### src/rtl/calc_sequencer.sv
// Top-level calculator sequencer: operand/op entry, ALU start/done handshake,
// timeout supervision and result/error display selection.
module calc_sequencer #(
    parameter int DATA_W         = 4,
    parameter int RES_W          = 8,
    parameter int TIMEOUT_CYCLES = 255
) (
    input  logic              clk,
    input  logic              reset,
    input  logic [DATA_W-1:0] sw,
    input  logic              sw4,
    input  logic              BTNU,
    input  logic              BTNL,
    input  logic              alu_done,
    input  logic              alu_error,
    input  logic [RES_W-1:0]  alu_result,
    output logic              alu_start,
    output logic [DATA_W-1:0] alu_a,
    output logic [DATA_W-1:0] alu_b,
    output logic [2:0]        alu_op,
    output logic              alu_signed,
    output logic [RES_W-1:0]  result,
    output logic              confirmed_a,
    output logic              confirmed_b,
    output logic              busy,
    output logic              error,
    output logic [1:0]        err_code,
    output logic [1:0]        display_sel,
    output logic [2:0]        state_code
);

    localparam int              CNT_W   = $clog2(TIMEOUT_CYCLES + 1);
    localparam logic [CNT_W-1:0] CNT_MAX = CNT_W'(TIMEOUT_CYCLES);
    localparam logic [CNT_W-1:0] CNT_ONE = CNT_W'(1);

    typedef enum logic [2:0] {
        S_ENTER_A  = 3'd0,
        S_ENTER_B  = 3'd1,
        S_ENTER_OP = 3'd2,
        S_START    = 3'd3,
        S_WAIT     = 3'd4,
        S_SHOW     = 3'd5,
        S_ERROR    = 3'd6
    } state_e;

    state_e            state_q, state_d;
    logic              btnu_q, btnl_q;
    logic              confirm_s, clear_s, wipe_s;
    logic [DATA_W-1:0] a_q, a_d, b_q, b_d;
    logic [2:0]        op_q, op_d;
    logic              sgn_q, sgn_d;
    logic [RES_W-1:0]  res_q, res_d;
    logic              ca_q, ca_d, cb_q, cb_d;
    logic [1:0]        err_q, err_d;
    logic [CNT_W-1:0]  cnt_q, cnt_d;
    logic              start_q, start_d;
    logic              busy_q, busy_d;
    logic              error_q, error_d;
    logic [1:0]        disp_q, disp_d;

    assign confirm_s = BTNU & ~btnu_q;
    assign clear_s   = BTNL & ~btnl_q;
    // A confirm in SHOW/ERROR returns to operand entry with everything wiped, same as clear.
    assign wipe_s    = clear_s | (confirm_s & ((state_q == S_SHOW) | (state_q == S_ERROR)));

    // Next-state and next-output computation.
    always_comb begin
        state_d = state_q;
        a_d     = a_q;
        b_d     = b_q;
        op_d    = op_q;
        sgn_d   = sgn_q;
        res_d   = res_q;
        ca_d    = ca_q;
        cb_d    = cb_q;
        err_d   = err_q;
        cnt_d   = cnt_q;
        if (wipe_s) begin
            state_d = S_ENTER_A;
            a_d     = '0;
            b_d     = '0;
            op_d    = 3'd0;
            sgn_d   = 1'b0;
            res_d   = '0;
            ca_d    = 1'b0;
            cb_d    = 1'b0;
            err_d   = 2'b00;
            cnt_d   = '0;
        end else begin
            case (state_q)
                S_ENTER_A: begin
                    if (confirm_s) begin
                        a_d     = sw;
                        ca_d    = 1'b1;
                        state_d = S_ENTER_B;
                    end else begin
                        state_d = S_ENTER_A;
                    end
                end
                S_ENTER_B: begin
                    if (confirm_s) begin
                        b_d     = sw;
                        cb_d    = 1'b1;
                        state_d = S_ENTER_OP;
                    end else begin
                        state_d = S_ENTER_B;
                    end
                end
                S_ENTER_OP: begin
                    if (confirm_s) begin
                        op_d  = sw[2:0];
                        sgn_d = sw4;
                        if (sw[2:0] > 3'd4) begin
                            err_d   = 2'b01;
                            state_d = S_ERROR;
                        end else if (((sw[2:0] == 3'd3) || (sw[2:0] == 3'd4)) && (b_q == '0)) begin
                            // Divide/mod by zero is caught here so the ALU is never launched.
                            err_d   = 2'b10;
                            state_d = S_ERROR;
                        end else begin
                            state_d = S_START;
                        end
                    end else begin
                        state_d = S_ENTER_OP;
                    end
                end
                S_START: begin
                    cnt_d   = CNT_ONE;
                    state_d = S_WAIT;
                end
                S_WAIT: begin
                    if (alu_done) begin
                        cnt_d = '0;
                        if (alu_error) begin
                            err_d   = 2'b10;
                            state_d = S_ERROR;
                        end else begin
                            res_d   = alu_result;
                            state_d = S_SHOW;
                        end
                    end else if (cnt_q == CNT_MAX) begin
                        cnt_d   = '0;
                        err_d   = 2'b11;
                        state_d = S_ERROR;
                    end else begin
                        cnt_d = cnt_q + CNT_ONE;
                    end
                end
                S_SHOW, S_ERROR: begin
                    state_d = state_q;
                end
                default: begin
                    state_d = S_ENTER_A;
                    cnt_d   = '0;
                end
            endcase
        end

        start_d = (state_d == S_START);
        busy_d  = (state_d == S_START) || (state_d == S_WAIT);
        error_d = (state_d == S_ERROR);
        case (state_d)
            S_SHOW:  disp_d = 2'b01;
            S_ERROR: disp_d = 2'b10;
            default: disp_d = 2'b00;
        endcase
    end

    // State, datapath and output registers; button history flops reset high.
    always_ff @(posedge clk or posedge reset) begin
        if (reset) begin
            state_q <= S_ENTER_A;
            btnu_q  <= 1'b1;
            btnl_q  <= 1'b1;
            a_q     <= '0;
            b_q     <= '0;
            op_q    <= 3'd0;
            sgn_q   <= 1'b0;
            res_q   <= '0;
            ca_q    <= 1'b0;
            cb_q    <= 1'b0;
            err_q   <= 2'b00;
            cnt_q   <= '0;
            start_q <= 1'b0;
            busy_q  <= 1'b0;
            error_q <= 1'b0;
            disp_q  <= 2'b00;
        end else begin
            state_q <= state_d;
            btnu_q  <= BTNU;
            btnl_q  <= BTNL;
            a_q     <= a_d;
            b_q     <= b_d;
            op_q    <= op_d;
            sgn_q   <= sgn_d;
            res_q   <= res_d;
            ca_q    <= ca_d;
            cb_q    <= cb_d;
            err_q   <= err_d;
            cnt_q   <= cnt_d;
            start_q <= start_d;
            busy_q  <= busy_d;
            error_q <= error_d;
            disp_q  <= disp_d;
        end
    end

    assign alu_start   = start_q;
    assign alu_a       = a_q;
    assign alu_b       = b_q;
    assign alu_op      = op_q;
    assign alu_signed  = sgn_q;
    assign result      = res_q;
    assign confirmed_a = ca_q;
    assign confirmed_b = cb_q;
    assign busy        = busy_q;
    assign error       = error_q;
    assign err_code    = err_q;
    assign display_sel = disp_q;
    assign state_code  = state_q;

endmodule

### config.mk
export PLATFORM = ihp-sg13g2
export DESIGN_NAME = calc_sequencer
export DESIGN_NICKNAME = d
export VERILOG_FILES = /design/src/rtl/calc_sequencer.sv
export SDC_FILE = /design/constraint.sdc
export NUM_CORES = 1
export LEC_CHECK = 0
export BUFFER_PORTS_ARGS = -buffer_cell sg13g2_buf_2
export CAP_MARGIN = 15
export CORE_UTILIZATION = 45
export DETAILED_ROUTE_END_ITERATION = 8
export PLACE_DENSITY = 0.73
export SYNTH_ARGS = -nofsm -noshare
export SYNTH_HDL_FRONTEND = slang
export SYNTH_SLANG_ARGS = --single-unit
### constraint.sdc
create_clock -name clk -period 1.25 [get_ports clk]
set_input_delay 0 -clock clk [delete_from_list [all_inputs] [get_ports clk]]
set_output_delay 0 -clock clk [all_outputs]
set_load 0.03 [all_outputs]
==> qor.csv, run 1 <==
stage,metric,value,unit
sta,final hold viol count,0,
yosys,number of distinct library cells after synthesis,32,
min_path,HP Class,in -> reg,
clock_tree,H-tree levels,3,
layout,Ant. Diodes,0,
global_route,vias in the first global route,1811,
layout,final layout net count,323,
sta,final period utilization,90.7,%
drt,DRT Pass-1 Iters,4,
sta,f_max,0.882,GHz
clock_tree,# clock sinks,41,
floorplan,DIE AREA,0.0157,mm²
drt,Vias,1755,
floorplan,core area,0.00780,mm²
min_path,worst hold start,alu_done,
floorplan,chip height,125,µm
floorplan,# IOs,51,
placed_design,GPL Wtd Cong,0.489,
global_route,grt total ovfl,0,
sta,TNS Setup,0,ns
drt,ANT nets after route,0,
drt,overall routed net length,7040,µm
placed_design,DP HPWL,5380,µm
flow_run,Max-cap violations,0,
drt,Top Layer Used,Metal4,
yosys,Area contributors post-synth,"dfrbpq_1 55%, nand2_1 7.5%, a21oi_1 6.4%, o21ai_1 4.2%, nor2_1 2.8%",
sta,Max-slew headroom,88.8,%
global_route,antenna violations before repair,0,
global_route,first-pass GRT wire length,11100,µm
clock_tree,total CTS buffers,9,
yosys,"flops & latches, synth",41,
global_route,largest net degree at the start of global routing,9,
drt,Metal3 Wirelength,2950,µm
yosys,cell taking the most area after synthesis,dfrbpq_1,
floorplan,Die W,125,µm
floorplan,Initial Util,46.9,%
clock_tree,root buf cell,buf_4,
sta,crit path time final,1.13,ns
placed_design,Port Buffers,50,
worst_setup_path,Crit Path Category,reg -> reg,
clock_tree,"Reg clk slew, reported paths",0.04,ns
worst_setup_path,Setup crit start,state_code[1]$_DFF_PP0_,
drt,Metal4 WL,148,µm
yosys,"Seq/Total Area, Yosys",54.9,%
layout,share of layout cells above drive strength 1,21.0,%
clock_tree,post_cts resized,0,
layout,Final Util,58.3,%
power,maximum vdd ir drop,6740,µV
yosys,Main synth FF type,dfrbpq_1,
clock_tree,TritonCTS clock tree,done,
worst_setup_path,r2r startpoint,state_code[1]$_DFF_PP0_,
run_status,status,finished clean,
drt,DRC Markers,0,
yosys,YS warnings,1,
drt,Vias/cell,5.68,
floorplan,Tapcells,0,
layout,synthesis-to-finish area growth,24.4,%
floorplan,# rows,23,
worst_setup_path,CP startpoint kind,flip-flop,
yosys,synthesized area per cell,16.7,µm²
drt,DR WL/cell,22.8,µm
power,PwrDens,837,mW/mm²
worst_setup_path,Critical Path RT,1.35,ns
sta,max-fanout violation count,0,
clock_tree,Clock Latency Late Sink,0.22,ns
yosys,Synth top area share,54.9,%
yosys,Synthesized Nets,238,
global_route,GRT Util Overall,6.32,%
clock_tree,Bufs on Longest Clock Path,2,
yosys,cell count after synthesis,219,
drt,1st-iter DRT viols,117,
worst_setup_path,Critical Path Fanout Max,8,
drt,WL Metal2,3950,µm
sta,Least-Margin Pin Slew,0.281,ns
sta,max-slew violations,0,
yosys,"Cell Area, Synth",0.00366,mm²
worst_setup_path,WP data arrival,1.24,ns
worst_setup_path,Worst Setup End Kind,flip-flop,
sta,Final Skew,0.00619,ns
sta,setup violators final,0,
power,Leak,0.227,µW
sta,RSZ-0062 raised after global routing,no,
area by class of cell:
type,count,area (µm²)
inverter,10,54.4
clock buffer,9,131
timing repair buffer,86,855
clock inverter,7,38.1
fill,429,3260
multi-input combinational,156,1460
sequential,41,2010
report_power, final:
group | switching (µW) | internal, µW | total [µW]
sequential | 113 | 2100 | 2210
combinational | 600 | 418 | 1020
clock | 300 | 281 | 581
total | 1010 | 2790 | 3810
layout by cell type, fill, tap and decap left out, drive strengths merged:
cell         instances
and4                 2
dlygate4sd3         15
nand2               38
o21ai               17
a21oi               26
dfrbpq              41
and2                 4
a22oi                1
nand2b               9
nor3                 2
a21o                 1
or4                  1
buf                 80
mux2                 4
a221oi               2
nor4                 2
nand3                6
xnor2                2
or2                  4
nor2                16
or3                  3
inv                 17
xor2                 3
and3                 1
nand3b               2
nand4                2
nor2b                8
sequential cells by signal, indices dropped and copies added (netlist names), 2 cells and up:
register	cells
alu_op	3
display_sel	2
err_code	2
alu_a	4
state_code	3
result	8
alu_b	4
cnt_q	8
worst max-delay path: stages, from the launching register on:
cell and delay [ns]:
dfrbpq_1 0.28, xor2_1 0.15, nand2_1 0.06, o21ai_1 0.10, buf_1 0.16, buf_1 0.19
a21oi_1 0.07
cells in the mapped netlist (4+ instances only):
library cell	count
inv_1	10
nor2_1	14
nand3_1	6
nand2_1	38
or2_1	4
nand2b_1	9
nor2b_1	8
buf_1	4
buf_2	4
o21ai_1	17
dfrbpq_1	41
a21oi_1	26
and2_1	4
logic make-up (layout without fill, tap and decap cells):
group,Yosys count,in the layout,synth area share (%)
AOI/OAI and AO/OA,47,47,12.1
xor gates and xnor gates,5,5,1.98
muxes,4,4,2.03
and+or+nand+nor,100,100,23.9
buffers and inverters,22,112,5.11
DFF,41,41,54.9
path summary, 6_finish.rpt:
path	end	slack [ns]	cells after the start
min	cnt_q[5]$_DFFE_PP0P_	0.03	4
min in group asynchronous	display_sel[1]$_DFF_PP0_	0.13	2
min reg2reg	err_code[0]$_DFFE_PP0P_	0.30	2
max	result[6]$_DFFE_PP0P_	0.12	6
max reg2reg	result[6]$_DFFE_PP0P_	0.12	6
max in group asynchronous	alu_a[1]$_DFFE_PP0P_	0.77	4
metal layers:
metal	GRT usage, %	vias to the layer above
Metal4	0.122	0
Metal1	-	943
Metal3	9.47	27
Metal5	0	-
Metal2	16.6	785
per-stage QoR:
stage	area, µm²	hold slack, ns	power (µW)	instances	worst slack, ns
6_report	4550	0.0304	3810	309	0.116
5_1_grt	4550	0.0386	3990	309	0.00515
4_1_cts	4550	0.0213	3830	309	0.136
3_5_place_dp	4140	0.127	3220	278	0.139
3_3_place_gp	4140	0.127	3200	278	0.125
2_1_floorplan	3660	0.0508	2930	219	0.163
timing repair:
item | 4_1_cts | 5_1_grt
setup buffers | 0 | 0
hold endpoints to repair | 17 | 0
hold buffers | 15 | 0
Note: power is estimated with default switching activity, not from simulation.
==> run 2: changes to the inputs <==
Settings changed: CELL_PAD_IN_SITES_DETAIL_PLACEMENT set to 0, CELL_PAD_IN_SITES_GLOBAL_PLACEMENT set to 1, CORE_UTILIZATION 45 to 43, CTS_BUF_LIST set to sg13g2_buf_4 sg13g2_buf_8, PLACE_DENSITY 0.73 to 0.85.
==> qor.csv, run 2 (synthesis results as in run 1) <==
stage,metric,value,unit,change
power,Seq pwr share,57.5,%,was 58.0%
layout,Ant. Diodes,0,,unchanged
clock_tree,Bufs on Longest Clock Path,2,,unchanged
global_route,grt total ovfl,0,,unchanged
sta,Final Skew,0.00452,ns,was 0.00619 ns
sta,final period utilization,91.4,%,was 90.7%
floorplan,DIE AREA,0.0162,mm²,was 0.0157 mm²
worst_setup_path,CP startpoint kind,flip-flop,,unchanged
worst_setup_path,Critical Path Fanout Max,8,,unchanged
layout,final layout net count,327,,was 323
drt,DRT Pass-1 Iters,4,,unchanged
worst_setup_path,WP data arrival,1.24,ns,about the same
layout,"commonest non-fill, non-tap cells in the layout","53 x buf_2, 41 x dfrbpq_1, 38 x nand2_1, 26 x a21oi_1, 21 x buf_1",,"was 52 x buf_2, 41 x dfrbpq_1, 38 x nand2_1, 26 x a21oi_1, 19 x buf_1"
sta,max-slew violations,0,,unchanged
layout,"most common cell after layout, fill and taps aside",buf_2,,unchanged
worst_setup_path,Crit Path Category,reg -> reg,,unchanged
sta,Least-Margin Pin Slew,0.222,ns,was 0.281 ns
worst_setup_path,Worst Setup End Kind,flip-flop,,unchanged
floorplan,# rows,24,,was 23
min_path,HP Class,in -> reg,,unchanged
global_route,antenna violations before repair,0,,unchanged
clock_tree,TritonCTS clock tree,done,,unchanged
power,switching share of power,26.8,%,was 26.6%
drt,1st-iter DRT viols,110,,was 117
floorplan,Die W,127,µm,was 125 µm
placed_design,Port Buffers,50,,unchanged
worst_setup_path,FF-to-FF setup slack,0.11,ns,was 0.12 ns
drt,overall routed net length,7180,µm,was 7040 µm
flow_run,Max-cap violations,0,,unchanged
placed_design,dpl cells,282,,was 278
global_route,largest net degree at the start of global routing,9,,unchanged
drt,DRC Markers,0,,unchanged
sta,f_max,0.875,GHz,was 0.882 GHz
drt,Vias,1785,,"was 1,755"
drt,Vias/cell,5.70,,was 5.68
clock_tree,H-tree levels,3,,unchanged
floorplan,Initial Util,44.0,%,was 46.9%
floorplan,Tapcells,0,,unchanged
sta,max-fanout violation count,0,,unchanged
placed_design,DP HPWL,5450,µm,was 5380 µm
worst_setup_path,Critical Path RT,1.35,ns,about the same
run_status,status,finished clean,,unchanged
layout,fill cell count,463,,was 429
clock_tree,total CTS buffers,9,,unchanged
drt,DR WL/cell,23.0,µm,was 22.8 µm
layout,synthesis-to-finish area growth,25.6,%,was 24.4%
layout,final instance area,0.00460,mm²,was 0.00455 mm²
sta,Worst Hold Slack,0.0335,ns,was 0.0304 ns
drt,ANT nets after route,0,,unchanged
global_route,vias in the first global route,1875,,"was 1,811"
layout,share of layout cells above drive strength 1,21.4,%,was 21.0%
power,NetSw,1020,µW,was 1010 µW
power,Leak,0.258,µW,was 0.227 µW
clock_tree,root buf cell,buf_4,,unchanged
sta,TNS Setup,0,ns,unchanged
global_route,GRT Util Overall,6.37,%,was 6.32%
layout,Final Util,55.3,%,was 58.3%
global_route,first-pass GRT wire length,11400,µm,"was 11,100 µm"
placed_design,Placed Area,0.00418,mm²,was 0.00414 mm²
placed_design,GPL Wtd Cong,0.486,,was 0.489
sta,crit path time final,1.14,ns,was 1.13 ns
clock_tree,Clock Latency Late Sink,0.23,ns,was 0.22 ns
power,maximum vdd ir drop,6690,µV,was 6740 µV
layout,Layout Cells excl Fill,313,,was 309
floorplan,# IOs,51,,unchanged
power,P_int,2800,µW,was 2790 µW
power,Comb pwr share,26.9,%,was 26.7%
sta,Max-slew headroom,91.1,%,was 88.8%
clock_tree,# clock sinks,41,,unchanged
clock_tree,"Reg clk slew, reported paths",0.04,ns,about the same
floorplan,core area,0.00832,mm²,was 0.00780 mm²
sta,setup violators final,0,,unchanged
floorplan,chip height,127,µm,was 125 µm
sta,RSZ-0062 raised after global routing,no,,unchanged
power,Clk pwr share,15.6,%,was 15.3%
power,PwrDens,833,mW/mm²,was 837 mW/mm²
sta,final hold viol count,0,,unchanged
[run 2: cell count changes in the layout (fill, tap and decap cells not counted)]
cell / before / now
buf_2: 52 / 53
buf_1: 19 / 21
buf_8: 0 / 1
[run 2: timing repair]
item / in CTS / in global routing
hold buffers: 15 / 0
setup endpoints to repair: 0 / 9
setup buffers: 0 / 0
gates resized for setup: 0 / 1
hold endpoints to repair: 19 / 0
[run 2: power by group through the flow]
stage | registers (µW) | clock network, µW | logic [µW]
6_report | 2200 | 596 | 1030
5_1_grt | 2220 | 663 | 1140
4_1_cts | 2200 | 607 | 1040
3_5_place_dp | 2230 | 0 | 1010
3_3_place_gp | 2220 | 0 | 1000
2_1_floorplan | 2390 | 0 | 537
[run 2: area by class of cell]
class | instances | area, µm² | area share [%]
inverters | 10 | 54.4 | 1.18
clock inverters | 7 | 38.1 | 0.829
flip-flops and latches | 41 | 2010 | 43.7
multi-input cells | 156 | 1460 | 31.8
clock buffers | 9 | 131 | 2.84
repair buffers | 90 | 902 | 19.6
[run 2: critical path, cell delays in order (launching register included)]
cell      delay [ns]
dfrbpq_1        0.24
buf_1           0.19
nand2_1         0.17
nor2_2          0.20
nand2_1         0.12
a21oi_1         0.10
[run 2: metrics by stage]
stage	setup WS (ns)	power (µW)
floorplan	0.163	2930
global placement	0.152	3220
detailed placement	0.108	3240
CTS	0.0889	3850
global route	0.00733	4020
finish	0.107	3830
[run 2: path summary, 6_finish.rpt]
kind	cells past startpoint	start	endpoint
max	5	state_code[2]$_DFF_PP0_	result[2]$_DFFE_PP0P_
min	4	alu_done	cnt_q[5]$_DFFE_PP0P_
max reg2reg	5	state_code[2]$_DFF_PP0_	result[2]$_DFFE_PP0P_
min reg2reg	2	err_code[0]$_DFFE_PP0P_	err_code[0]$_DFFE_PP0P_
max in group asynchronous	4	reset	alu_b[0]$_DFFE_PP0P_
min in group asynchronous	2	reset	btnu_q$_DFF_PP1_
[run 2: layer usage]
layer	share of wire, %	vias up	global-route usage [%]	wire [µm]
Metal1	-	946	-	-
Metal4	1.4	0	0.119	101
Metal5	0	-	0	0
Metal3	44	23	10.1	3140
Metal2	55	816	16.0	3940
==> run 3: changes to the inputs <==
Settings changed: PLACE_DENSITY 0.85 to not set, PLACE_DENSITY_LB_ADDON set to 0.1, SLEW_MARGIN set to 40.
==> qor.csv, run 3 (synthesis results as in run 1) <==
stage,metric,value,unit,change
sta,max-slew violations,0,,unchanged
clock_tree,Clock Latency Late Sink,0.23,ns,about the same
drt,DRC Markers,0,,unchanged
power,Power Total,3820,µW,was 3830 µW
floorplan,# IOs,51,,unchanged
clock_tree,# clock sinks,41,,unchanged
worst_setup_path,Crit Path Category,reg -> reg,,unchanged
sta,Final Skew,0.00371,ns,was 0.00452 ns
drt,DRT Pass-1 Iters,4,,unchanged
layout,share of layout cells above drive strength 1,22.1,%,was 21.4%
global_route,vias in the first global route,1884,,"was 1,875"
sta,f_max,0.861,GHz,was 0.875 GHz
layout,synthesis-to-finish area growth,25.1,%,was 25.6%
worst_setup_path,WP data arrival,1.28,ns,was 1.24 ns
drt,DR WL/cell,22.7,µm,was 23.0 µm
power,switching share of power,26.6,%,was 26.8%
drt,Vias,1750,,"was 1,785"
drt,Vias/cell,5.61,,was 5.70
clock_tree,TritonCTS clock tree,done,,unchanged
drt,WL Metal2,3610,µm,was 3940 µm
run_status,status,finished clean,,unchanged
power,Comb pwr share,26.6,%,was 26.9%
placed_design,"worst slack, placed",0.103,ns,was 0.108 ns
layout,Final Util,55.0,%,was 55.3%
sta,RSZ-0062 raised after global routing,no,,unchanged
clock_tree,Bufs on Longest Clock Path,2,,unchanged
drt,1st-iter DRT viols,81,,was 110
power,Seq pwr share,57.8,%,was 57.5%
sta,crit path time final,1.16,ns,was 1.14 ns
power,Leak,0.252,µW,was 0.258 µW
floorplan,DIE AREA,0.0162,mm²,unchanged
sta,TNS Setup,0,ns,unchanged
worst_setup_path,Critical Path Fanout Max,4,,was 8
power,P_int,2800,µW,about the same
worst_setup_path,"Largest stage delay, worst path",0.22,ns,was 0.24 ns
floorplan,Initial Util,44.0,%,unchanged
drt,ANT nets after route,0,,unchanged
sta,final hold viol count,0,,unchanged
sta,setup violators final,0,,unchanged
worst_setup_path,Critical Path Slowest Stage Cell,or4_1,,was dfrbpq_1
drt,Metal4 WL,84,µm,was 101 µm
worst_setup_path,cells along the critical path,or4_1 -> o21ai_1 -> a22oi_1 -> or3_1 -> mux2_1,,was buf_1 -> nand2_1 -> nor2_2 -> nand2_1 -> a21oi_1
layout,Ant. Diodes,0,,unchanged
worst_setup_path,FF-to-FF setup slack,0.09,ns,was 0.11 ns
global_route,grt total ovfl,0,,unchanged
placed_design,GPL Wtd Cong,0.476,,was 0.486
global_route,GRT Util Overall,6.39,%,was 6.37%
drt,overall routed net length,7080,µm,was 7180 µm
power,Clk pwr share,15.6,%,about the same
sta,Final WS setup,0.0886,ns,was 0.107 ns
global_route,antenna violations before repair,0,,unchanged
worst_setup_path,Worst Setup End Kind,flip-flop,,unchanged
clock_tree,H-tree levels,3,,unchanged
clock_tree,total CTS buffers,9,,unchanged
placed_design,DP HPWL,5350,µm,was 5450 µm
power,PwrDens,835,mW/mm²,was 833 mW/mm²
sta,Max-slew headroom,90.9,%,was 91.1%
layout,final layout net count,326,,was 327
clock_tree,root buf cell,buf_4,,unchanged
clock_tree,Post CTS Setup Buffer Count,0,,unchanged
power,NetSw,1020,µW,about the same
sta,final period utilization,92.9,%,was 91.4%
floorplan,core area,0.00832,mm²,unchanged
worst_setup_path,family with the most delay on the worst path,simple AND/OR/NAND/NOR gates,,unchanged
layout,"most common cell after layout, fill and taps aside",buf_2,,unchanged
drt,Metal3 Wirelength,3390,µm,was 3140 µm
min_path,HP Class,in -> reg,,unchanged
clock_tree,"Reg clk slew, reported paths",0.04,ns,about the same
worst_setup_path,CP startpoint kind,flip-flop,,unchanged
global_route,largest net degree at the start of global routing,9,,unchanged
power,maximum vdd ir drop,6120,µV,was 6690 µV
floorplan,Die W,127,µm,unchanged
floorplan,# rows,24,,unchanged
global_route,first-pass GRT wire length,11300,µm,"was 11,400 µm"
worst_setup_path,Critical Path RT,1.36,ns,was 1.35 ns
layout,"commonest non-fill, non-tap cells in the layout","56 x buf_2, 41 x dfrbpq_1, 38 x nand2_1, 26 x a21oi_1, 18 x buf_1",,"was 53 x buf_2, 41 x dfrbpq_1, 38 x nand2_1, 26 x a21oi_1, 21 x buf_1"
placed_design,Port Buffers,50,,unchanged
floorplan,chip height,127,µm,unchanged
sta,max-fanout violation count,0,,unchanged
floorplan,Tapcells,0,,unchanged
worst_setup_path,"Buf+Inv Stages, Crit Path",0,,was 1
layout,fill cell count,510,,was 463
sta,Least-Margin Pin Slew,0.228,ns,was 0.222 ns
flow_run,Max-cap violations,0,,unchanged
## run 3: layer usage
layer / share of wire [%] / vias up / GRT usage (%)
Metal3: 48 / 20 / 11.2
Metal1: - / 946 / -
Metal5: 0 / - / 0
Metal4: 1.2 / 0 / 0
Metal2: 51 / 784 / 14.8
## run 3: what timing repair did
| item | in CTS | in global routing |
|---|---|---|
| endpoints found under the setup margin | 0 | 0 |
| resized for setup | 0 | 0 |
| hold endpoints to repair | 19 | 0 |
| hold buffers | 15 | 0 |
## run 3: cell type report
type | count | area (µm²) | share of cell area, %
clock inverter | 7 | 38.1 | 0.832
inverter | 10 | 54.4 | 1.19
clock buffer | 9 | 131 | 2.85
timing repair buffer | 89 | 884 | 19.3
multi-input combinational | 156 | 1460 | 31.9
sequential | 41 | 2010 | 43.9
## run 3: worst paths after layout
path,end,cells past startpoint,startpoint
min in group asynchronous,state_code[2]$_DFF_PP0_,3,reset
worst min register to register,confirmed_b$_DFFE_PP0P_,2,confirmed_b$_DFFE_PP0P_
max in group asynchronous,result[2]$_DFFE_PP0P_,4,reset
worst max register to register,err_code[1]$_DFFE_PP0P_,5,alu_b[2]$_DFFE_PP0P_
worst min-delay path,cnt_q[5]$_DFFE_PP0P_,4,alu_done
worst max-delay path,err_code[1]$_DFFE_PP0P_,5,alu_b[2]$_DFFE_PP0P_
## run 3: power groups by stage
| stage | clock network, µW | logic, µW | registers (µW) |
|---|---|---|---|
| final | 594 | 1020 | 2210 |
| after global routing | 671 | 1120 | 2230 |
| after CTS | 608 | 1030 | 2210 |
| after detailed placement | 0 | 999 | 2230 |
| after global placement | 0 | 998 | 2230 |
| after floorplan | 0 | 537 | 2390 |
## run 3: worst min-delay path, cell delays in order
cell	delay, ns
buf_2	0.07
a21oi_1	0.05
nand4_1	0.05
o21ai_1	0.06
## run 3: metrics by stage
step                      hold WS, ns  instance area, µm²  cells
after floorplan                0.0508                3660    219
after global placement          0.125                4160    281
after detailed placement        0.128                4160    281
after CTS                      0.0245                4580    312
after global routing           0.0242                4580    312
final                          0.0399                4580    312
